===== config.mk =====
export PLATFORM = asap7
export DESIGN_NAME = clk_div_ctrl
export DESIGN_NICKNAME = d
export VERILOG_FILES = /design/src/rtl/clk_div_ctrl.sv
export SDC_FILE = /design/constraint.sdc
export NUM_CORES = 1
export LEC_CHECK = 0
export BUFFER_PORTS_ARGS = -buffer_cell BUFx4_ASAP7_75t_R
export CELL_PAD_IN_SITES_DETAIL_PLACEMENT = 1
export CELL_PAD_IN_SITES_GLOBAL_PLACEMENT = 1
export CORE_MARGIN = 1
export CORE_UTILIZATION = 40
export CORNER = TC
export DETAILED_ROUTE_END_ITERATION = 12
export PLACE_DENSITY = 0.72
export SYNTH_ARGS = -nofsm -noshare
export SYNTH_HDL_FRONTEND = slang
export SYNTH_SLANG_ARGS = --single-unit

===== constraint.sdc =====
# times in ps, capacitances in fF
create_clock -name clk -period 880 [get_ports clk]
set_clock_uncertainty 10 [all_clocks]
set_input_delay 44 -clock clk [delete_from_list [all_inputs] [get_ports clk]]
set_output_delay 44 -clock clk [all_outputs]
set_load 5 [all_outputs]

===== src/rtl/clk_div_ctrl.sv =====
// Programmable integer clock divider; ratio changes land only on output-period boundaries, cfg_rdy low while one waits.
// Define CLK_DIV_CTRL_DUTY50_EN to add the negedge flop that gives odd ratios 50% duty.
module clk_div_ctrl #(
  parameter int W = 4
) (
  input  logic         clk,
  input  logic         rst,
  input  logic         cfg_vld,
  input  logic [W-1:0] cfg_div,
  output logic         cfg_rdy,
  output logic         cfg_err,
  output logic         clk_out,
  output logic [W-1:0] div_cur,
  output logic         period_start
);

  typedef enum logic [1:0] {IDLE, RUN, DRAIN} state_t;

  state_t         r_state, w_state_nxt;
  logic [W-1:0]   r_cnt, r_div, r_pend;
  logic [W-1:0]   w_cnt_nxt, w_div_nxt, w_pend_nxt;
  logic           r_pos, r_err, r_ps;
  logic           w_hs, w_legal, w_boundary, w_pos_nxt, w_clk_out;

  assign w_hs       = cfg_vld && cfg_rdy;
  assign w_legal    = w_hs && (cfg_div != W'(1));
  assign w_boundary = (r_state == IDLE) || (r_cnt == r_div - W'(1));

  always_ff @(posedge clk or negedge rst) begin
    if (!rst) begin
      r_state <= IDLE;
      r_cnt   <= '0;
      r_div   <= '0;
      r_pend  <= '0;
      r_pos   <= 1'b0;
      r_err   <= 1'b0;
      r_ps    <= 1'b0;
    end else begin
      r_state <= w_state_nxt;
      r_cnt   <= w_cnt_nxt;
      r_div   <= w_div_nxt;
      r_pend  <= w_pend_nxt;
      r_pos   <= w_pos_nxt;
      r_err   <= w_hs && (cfg_div == W'(1));
      r_ps    <= (w_cnt_nxt == '0) && (w_div_nxt != '0);
    end
  end

  always_comb begin
    w_state_nxt = r_state;
    w_cnt_nxt   = r_cnt + W'(1);
    w_div_nxt   = r_div;
    w_pend_nxt  = r_pend;
    case (r_state)
      IDLE: begin
        w_cnt_nxt = '0;
        if (w_legal && (cfg_div != '0)) begin
          w_div_nxt   = cfg_div;
          w_state_nxt = RUN;
        end
      end
      RUN: begin
        if (w_boundary) begin
          w_cnt_nxt = '0;
          if (w_legal) begin
            w_div_nxt = cfg_div;
            if (cfg_div == '0) w_state_nxt = IDLE;
          end
        end else if (w_legal) begin
          // mid-period request: park it until the current period wraps
          w_pend_nxt  = cfg_div;
          w_state_nxt = DRAIN;
        end
      end
      DRAIN: begin
        if (w_boundary) begin
          w_cnt_nxt   = '0;
          w_div_nxt   = r_pend;
          w_state_nxt = (r_pend == '0) ? IDLE : RUN;
        end
      end
      default: begin
        w_cnt_nxt   = '0;
        w_state_nxt = IDLE;
      end
    endcase
    w_pos_nxt = (w_div_nxt != '0) && (w_cnt_nxt < (w_div_nxt >> 1));
  end

`ifdef CLK_DIV_CTRL_DUTY50_EN
  logic r_neg;

  // half-cycle extension of the high phase, only for odd ratios
  always_ff @(negedge clk or negedge rst) begin
    if (!rst) r_neg <= 1'b0;
    else      r_neg <= r_pos & r_div[0];
  end

  assign w_clk_out = r_pos | r_neg;
`else
  assign w_clk_out = r_pos;
`endif

  always_comb begin
    cfg_rdy      = (r_state != DRAIN);
    cfg_err      = r_err;
    clk_out      = w_clk_out;
    div_cur      = r_div;
    period_start = r_ps;
  end

endmodule

==> flow_metrics.tcl, run 1 <==
set metrics [dict create \
    start_util_pct 41.0 \
    area_growth_pct 19.7 \
    dr.pass1.iters 3 \
    die_h_um 8.89 \
    cts.sinks 17 \
    overflow 0 \
    gp_congestion 0.513 \
    fill_cells 299 \
    slew_violations 0 \
    synth_top_cells_by_area "DFFASRHQNx1 (34%), OA31x2 (4.6%), OA21x2 (4.3%)" \
    cp-end-kind "register" \
    vias_per_cell 6.58 \
    worstSetupPathType "register to register" \
    grt_pass1_vias 1350 \
    io_pins 15 \
    relSlewSlack_pct 72.9 \
    tightest_slew_ps 86.8 \
    drt_iter0_markers 23 \
    seq_area_frac_synth_pct 33.9 \
    cp_data_required_time_ps 917 \
    worst_skew_pair.late_latency_ps 46 \
    register_area_sq_um 6.44 \
    ant_nets 0 \
    synth_largest_area_cell "DFFASRHQNx1" \
    antenna_cells 0 \
    cts_inserted_buffers 3 \
    coreArea_sq_um 46.3 \
    timing.fmax_mhz 2660 \
    finalHoldViolCount 0 \
    syn-instance-count 138 \
    portBuffers 14 \
    leakage_nw 15.0 \
    yosysTopAreaCellShare_pct 33.9 \
    worstPathMaxFanout 5 \
    yosys_register_bits 17 \
    crit_path_start_kind "register" \
    setup_viol 0 \
    grt_first_pass_wirelength_um 691 \
    clk_pin_slew_ps 34 \
    ys_async_sr_fraction_pct 100 \
    crit_arrival_ps 412 \
    power_density_nw_per_um2 8630 \
    rows 25 \
    maxCapViolCount 0 \
    yosys-top-cells-count "INVx1 (18), DFFASRHQNx1 (17), NAND2x1 (9)" \
    hold_ws_ps 1.49 \
    cts-root-buf "BUFx2" \
    grt_max_degree 18 \
    vias 1441 \
    die_x_um 8.89 \
    cts_resized 0 \
    num-nets-final 177 \
    vdd_ir_drop_max_mv 1.52 \
    drc 0 \
    cts_tree "done" \
    synth_cell_type_count 39 \
    min_path_type "primary input to async pin" \
    timing.final.crit_share_pct 42.7 \
    htreeDepth 1 \
    syn_avg_cell_area_sq_um 0.138 \
    finalCriticalPeriod_ps 375 \
    synthesis.area_sq_um 19.0 \
    globalRouteTotalUtil_pct 7.05 \
    clockBufferDepth 2 \
    yosysMostFrequentCell "INVx1" \
    multi_input_area_sq_um 11.1 \
    grt_setup_unrepaired "false" \
    status "finished clean" \
    tns_ps 0 \
    yosysWarnings 1 \
    synth-main-ff-cell "DFFASRHQNx1" \
    die-area_sq_um 79.0 \
    drt_wl_total_um 427 \
    wl_per_cell_um 1.95 \
    hpwl_um 336 \
    final_layout_size_suffix_gt1_share_pct 35.5 \
]
==> routing by layer <==
layer	GRT usage, %	vias to the layer above	wire (um)
M5	1.66	0	10
M4	1.64	12	33
M1	-	536	-
M3	14.3	70	209
M7	0	-	0
M6	0	0	0
M2	16.5	823	173
==> critical path: stages, from the launching register on <==
cell and delay, ps:
DFFASRHQNx1 85, XNOR2x1 37, OA31x2 37, AND3x2 26
OR4x2 56, AO21x1 26, OA211x2 34, OR3x2 37
OA31x2 24
==> state kept, by name (all words and copies together), names as in the netlist <==
signal / cells
r_pend: 4
period_start: 1
r_cnt: 4
r_state: 2
clk_out: 1
cfg_err: 1
div_cur: 4
==> placed cells by master (no fill, tap or decap), types with 3 or more instances in the layout <==
| cell type | instances |
|---|---|
| AND3x1 | 5 |
| AND5x1 | 5 |
| AO21x1 | 8 |
| AO31x2 | 3 |
| BUFx2 | 4 |
| BUFx4 | 14 |
| DFFASRHQNx1 | 17 |
| INVx1 | 18 |
| NAND2x1 | 9 |
| NAND3x1 | 5 |
| NOR2x1 | 3 |
| OA211x2 | 3 |
| OA21x2 | 8 |
| OA31x2 | 4 |
| OAI21x1 | 3 |
| OR2x2 | 4 |
| OR3x1 | 4 |
| OR4x1 | 4 |
| TIEHIx1 | 17 |
| XOR2x2 | 3 |
==> power breakdown <==
part	total (mW)	switching, mW	internal (mW)
Clock	0.0164	0.00810	0.00828
Combinational	0.133	0.0709	0.0623
Sequential	0.0468	0.0123	0.0345
==> stage by stage <==
stage	std cells	worst slack [ps]	area (sq um)	total power, mW	utilization [%]
floorplan	154	522	19.7	0.159	-
global placement	214	514	22.2	0.179	48.1
detailed placement	214	506	22.2	0.180	48.1
CTS	219	505	22.7	0.196	49.1
global route	219	496	22.7	0.204	49.1
finish	219	505	22.7	0.196	49.1
==> cells by family (layout without fill, tap and decap cells) <==
logic type	after synthesis	after routing	synth area share, %
xor gates and xnor gates	6	6	5.14
AOI/OAI and AO/OA	37	37	25.6
and+or+nand+nor	51	51	27.8
other	1	17	0.230
DFF	17	17	33.9
buffers and inverters	26	41	7.29
==> final timing paths <==
path                       slack, ps       start            to  depth (start not counted)
setup / recovery                 505  div_cur[2]  period_start                          8
hold / removal                     1         rst      r_cnt[1]                          2
setup reg to reg                 505  div_cur[2]  period_start                          8
hold reg to reg                   66   r_pend[1]     r_pend[1]                          2
max in group asynchronous        840         rst     r_pend[0]                          2
min in group clk                  10  cfg_div[0]       cfg_err                          2
==> area by class of cell <==
class / instances / area share, %
inverter: 22 / 4.62
timing repair buffer: 15 / 6.60
tie: 17 / 3.27
multi-input combinational: 94 / 48.9
sequential: 17 / 28.3
tap: 50 / 6.41
clock buffer: 4 / 1.86
==> timing repair <==
action / in CTS / in global routing
hold buffers: 1 / 0
setup endpoints to repair: 0 / 0
hold endpoints to repair: 17 / 0
setup buffers: 0 / 0
Note: power is estimated with default switching activity, not from simulation.
==> inputs of run 2 (changes only) <==
--- a/config.mk
+++ b/config.mk
@@ -12,7 +12,7 @@
 export CORE_UTILIZATION = 40
 export CORNER = TC
 export DETAILED_ROUTE_END_ITERATION = 12
-export PLACE_DENSITY = 0.72
+export PLACE_DENSITY = 0.74
 export SYNTH_ARGS = -nofsm -noshare
 export SYNTH_HDL_FRONTEND = slang
 export SYNTH_SLANG_ARGS = --single-unit
==> constraint.sdc (replaced) <==
# times in ps, capacitances in fF
create_clock -name clk -period 320 [get_ports clk]
set_clock_uncertainty 10 [all_clocks]
set_input_delay 16 -clock clk [delete_from_list [all_inputs] [get_ports clk]]
set_output_delay 16 -clock clk [all_outputs]
set_load 5 [all_outputs]
==> flow_metrics.tcl, run 2 (synthesized netlist as in run 1, its figures left out) <==
set metrics [dict create \
    status "finished, violations left" \
    violations "setup timing" \
    finalHoldViolCount 0 \
    vdd_ir_drop_max_mv 3.68 \
    vias_per_cell 6.09 \
    relSlewSlack_pct 76.6 \
    fin_ws_ps -33.1 \
    setup_viol 5 \
    cts-root-buf "BUFx2" \
    gp_congestion 0.531 \
    fill_cells 352 \
    placedCellCount 244 \
    start_util_pct 41.0 \
    cp-end-kind "register" \
    finalCriticalPeriod_ps 353 \
    globalRouteTotalUtil_pct 7.47 \
    slew_violations 0 \
    cts_tree "done" \
    hpwl_um 373 \
    area_growth_pct 39.0 \
    grt_first_pass_wirelength_um 726 \
    min_path_type "primary input to register" \
    overflow 0 \
    cp_slowest_cell "DFFASRHQNx1" \
    final_cell_mix "BUFx3 (31), INVx1 (17), DFFASRHQNx1 (17), TIEHIx1 (17), BUFx4 (14)" \
    leakage_nw 20.3 \
    io_pins 15 \
    worstSetupPathType "register to register" \
    num-nets-final 217 \
    cp_num_buf_inv 1 \
    cts.sinks 17 \
    final_cells 259 \
    antenna_cells 0 \
    vias 1578 \
    power.total_uw 649 \
    crit_path_start_kind "register" \
    cpMostUsedCell "OA31x2" \
    final_layout_size_suffix_gt1_share_pct 49.8 \
    drc 0 \
    grt_max_degree 18 \
    drt_iter0_markers 33 \
    coreArea_sq_um 46.3 \
    power_density_nw_per_um2 24600 \
    ant_nets 0 \
    timing.fmax_mhz 2830 \
    clk_pin_slew_ps 32 \
    dr.pass1.iters 2 \
    worst_skew_pair.late_latency_ps 47 \
    die_x_um 8.89 \
    die_h_um 8.89 \
    path_cells "BUFx3, OR2x6, OA31x2, AND3x2, OR4x2, AO21x1, OA211x2, OR3x2, OA31x2" \
    drt_wl_total_um 449 \
    maxCapViolCount 0 \
    portBuffers 14 \
    worstPathMaxFanout 5 \
    grt_setup_unrepaired "true" \
    slowest_delay_ps 66 \
    die-area_sq_um 79.0 \
    grt_pass1_vias 1547 \
    cts_inserted_buffers 3 \
    wl_per_cell_um 1.73 \
    layout_commonest_cell "BUFx3" \
    rows 25 \
    tightest_slew_ps 74.8 \
    htreeDepth 1 \
    cp_top_family "simple AND/OR/NAND/NOR gates" \
    cp_data_required_time_ps 355 \
    crit_arrival_ps 388 \
    clockBufferDepth 2 \
    timing.final.crit_share_pct 110 \
]
==> run 2: cell types whose count changed in the layout (fill, tap and decap cells not counted) <==
cell	before	now
BUFx3	0	31
BUFx2	4	12
AND3x1	5	3
AND3x2	1	2
AND3x4	0	1
BUFx6f	0	1
INVx1	18	17
INVx2	2	3
OR2x4	1	0
OR2x6	0	1
OR3x1	4	3
OR3x2	2	3
==> run 2: what timing repair did <==
action	CTS	global route
pin swaps	2	5
setup buffers	1	1
hold endpoints to repair	21	1
hold buffers	8	1
setup endpoints to repair	10	8
gates resized for setup	3	2
==> run 2: routing by layer <==
metal / track usage [%] / vias up / part of all wire, % / routed length [um]
M1: - / 616 / - / -
M2: 13.6 / 893 / 35 / 156
M3: 18.0 / 56 / 57 / 257
M4: 1.74 / 13 / 5.3 / 24
M5: 2.38 / 0 / 2.4 / 11
M6: 0 / 0 / 0 / 0
M7: 0 / - / 0 / 0
==> run 2: tightest hold or removal path: stages <==
cell,delay (ps)
BUFx2,15
BUFx4,26
OA21x2,24
==> run 2: power breakdown <==
group	internal [mW]	switching [mW]	total, mW
clock	0.0227	0.0216	0.0443
combinational	0.259	0.232	0.490
sequential	0.0948	0.0192	0.114
total	0.377	0.272	0.649
==> run 2: through the flow <==
step | utilization, % | setup slack, ps | hold slack [ps] | TNS [ps] | instance area [sq um]
floorplan | - | -37.6 | -15.2 | -76.2 | 19.7
global placement | 53.9 | -29.4 | 14.3 | -62.3 | 24.9
detailed placement | 53.9 | -33.4 | 14.6 | -75.0 | 24.9
CTS | 56.4 | -34.1 | 1.06 | -75.2 | 26.1
global route | 57.0 | -41.4 | 2.95 | -128 | 26.4
finish | 57.0 | -33.1 | 4.80 | -77.4 | 26.4
==> run 2: worst paths after layout <==
check	startpoint	depth (start not counted)	slack (ps)	end
setup / recovery	div_cur[0]	9	-33	period_start
hold reg to reg	r_pend[3]	2	63	r_pend[3]
setup reg to reg	div_cur[0]	9	-33	period_start
max in group asynchronous	rst	4	263	r_pend[3]
hold / removal	cfg_div[2]	3	5	r_pend[2]
min in group asynchronous	rst	4	13	r_cnt[1]
==> run 2: final cells by class <==
cell class / count / area, sq um / share of cell area, %
Multi-Input combinational cell: 94 / 11.3 / 42.9
Inverter: 22 / 1.06 / 4.03
Clock buffer: 4 / 0.423 / 1.60
Sequential cell: 17 / 6.44 / 24.4
Timing Repair Buffer: 55 / 4.94 / 18.7
Tap cell: 50 / 1.46 / 5.52
Tie cell: 17 / 0.744 / 2.82
==> inputs of run 3 (changes only) <==
--- a/config.mk
+++ b/config.mk
@@ -6,7 +6,7 @@
 export NUM_CORES = 1
 export LEC_CHECK = 0
 export BUFFER_PORTS_ARGS = -buffer_cell BUFx4_ASAP7_75t_R
-export CELL_PAD_IN_SITES_DETAIL_PLACEMENT = 1
+export CELL_PAD_IN_SITES_DETAIL_PLACEMENT = 0
 export CELL_PAD_IN_SITES_GLOBAL_PLACEMENT = 1
 export CORE_MARGIN = 1
 export CORE_UTILIZATION = 40
==> flow_metrics.tcl, run 3 (synthesized netlist as in run 1, its figures left out) <==
set metrics [dict create \
    cts_inserted_buffers 3 \
    ant_nets 0 \
    portBuffers 14 \
    final_layout_size_suffix_gt1_share_pct 49.3 \
    grt_pass1_vias 1497 \
    wl_per_cell_um 1.62 \
    grt_max_degree 18 \
    r2r_setup_slack_ps -38 \
    final_cell_mix "BUFx3 (31), INVx1 (17), DFFASRHQNx1 (17), TIEHIx1 (17), BUFx4 (14)" \
    fin_ws_ps -38.4 \
    coreArea_sq_um 46.3 \
    crit_path_start_kind "register" \
    dr.pass1.iters 3 \
    whs_path_depth 3 \
    timing.final.crit_share_pct 112 \
    die_x_um 8.89 \
    drt_wl_total_um 417 \
    status "finished, violations left" \
    drc 0 \
    hpwl_um 347 \
    timing.rr.start "div_cur[0]" \
    die-area_sq_um 79.0 \
    slew_violations 0 \
    power_density_nw_per_um2 24500 \
    setup_viol 4 \
    fill_cells 261 \
    tightest_slew_ps 77.6 \
    hold_end "cfg_err" \
    min_path_type "primary input to register" \
    cts-root-buf "BUFx2" \
    cts_tree "done" \
    relSlewSlack_pct 75.7 \
    worst_skew_pair.late_latency_ps 46 \
    globalRouteTotalUtil_pct 6.95 \
    finalCriticalPeriod_ps 358 \
    layout_commonest_cell "BUFx3" \
    area_growth_pct 38.2 \
    worstPathMaxFanout 5 \
    cts.sinks 17 \
    hold_ws_ps 3.82 \
    maxCapViolCount 0 \
    multi_input_area_sq_um 11.3 \
    htreeDepth 1 \
    cp_data_required_time_ps 353 \
    die_h_um 8.89 \
    grt_first_pass_wirelength_um 690 \
    leakage_nw 20.2 \
    register_area_sq_um 6.44 \
    rows 25 \
    io_pins 15 \
    grt_setup_unrepaired "true" \
    vdd_ir_drop_max_mv 4.03 \
    antenna_cells 0 \
    power.total_uw 643 \
    detailedPlace.worstSlack_ps -33.6 \
    r2r-end "clk_out" \
    worstHoldStart "cfg_vld" \
    clk_pin_slew_ps 32 \
    drt_iter0_markers 31 \
    timing.fmax_mhz 2790 \
    vias_per_cell 5.98 \
    rr_worst_depth 10 \
    vias 1538 \
    num-nets-final 215 \
    clockBufferDepth 2 \
    finalHoldViolCount 0 \
    gp_congestion 0.531 \
    tns_ps -90.3 \
    worstSetupPathType "register to register" \
    cp-end-kind "register" \
    overflow 0 \
    start_util_pct 41.0 \
    violations "setup timing" \
    crit_arrival_ps 391 \
]
==> run 3: cell types whose count changed in the layout (fill, tap and decap cells not counted), sizes merged <==
| cell | change |
|---|---|
| BUF | -2 |
==> run 3: final cells by class <==
type	count	area share (%)
Sequential cell	17	24.5
Tie cell	17	2.83
Clock buffer	4	1.61
Multi-Input combinational cell	94	43.1
Timing Repair Buffer	53	18.3
Tap cell	50	5.55
Inverter	22	4.05
==> run 3: layer usage <==
| layer | vias to the layer above | global-route usage (%) | wire (um) |
|---|---|---|---|
| M1 | 613 | - | - |
| M2 | 844 | 13.7 | 146 |
| M3 | 67 | 16.0 | 232 |
| M4 | 14 | 1.64 | 27 |
| M5 | 0 | 1.99 | 10 |
| M6 | 0 | 0 | 0 |
| M7 | - | 0 | 0 |
==> run 3: report_power, final <==
part           total [mW]  internal (mW)  switching, mW
combinational       0.486          0.257          0.228
sequential          0.114         0.0949         0.0191
clock              0.0437         0.0227         0.0209
==> run 3: worst max path at each step <==
stage                    start            to  slack, ps
floorplan           div_cur[0]  period_start        -38
global placement    div_cur[0]  period_start        -29
detailed placement  div_cur[1]  period_start        -34
CTS                 div_cur[0]  period_start        -36
global route        div_cur[0]       clk_out        -44
finish              div_cur[0]       clk_out        -38
==> run 3: critical path, cell delays in order, from the launching register on <==
cell         delay [ps]
DFFASRHQNx1          67
BUFx3                26
OR2x6                25
OA31x2               26
AND3x2               26
OR4x2                53
BUFx3                25
NAND3x1              19
NAND3x1              17
AO32x1               35
OA21x2               24
==> run 3: metrics by stage <==
stage | util, % | instance area [sq um] | instances
finish | 56.7 | 26.3 | 257
global route | 56.7 | 26.3 | 257
CTS | 56.1 | 26.0 | 255
detailed placement | 53.9 | 24.9 | 244
global placement | 53.9 | 24.9 | 244
floorplan | - | 19.7 | 154
==> run 3: repair_timing <==
action	4_1_cts	5_1_grt
gates resized for setup	3	2
hold buffers	6	1
setup buffers	1	1
cloned	0	0
pin swaps	2	4
hold endpoints to repair	21	6
setup endpoints to repair	9	8
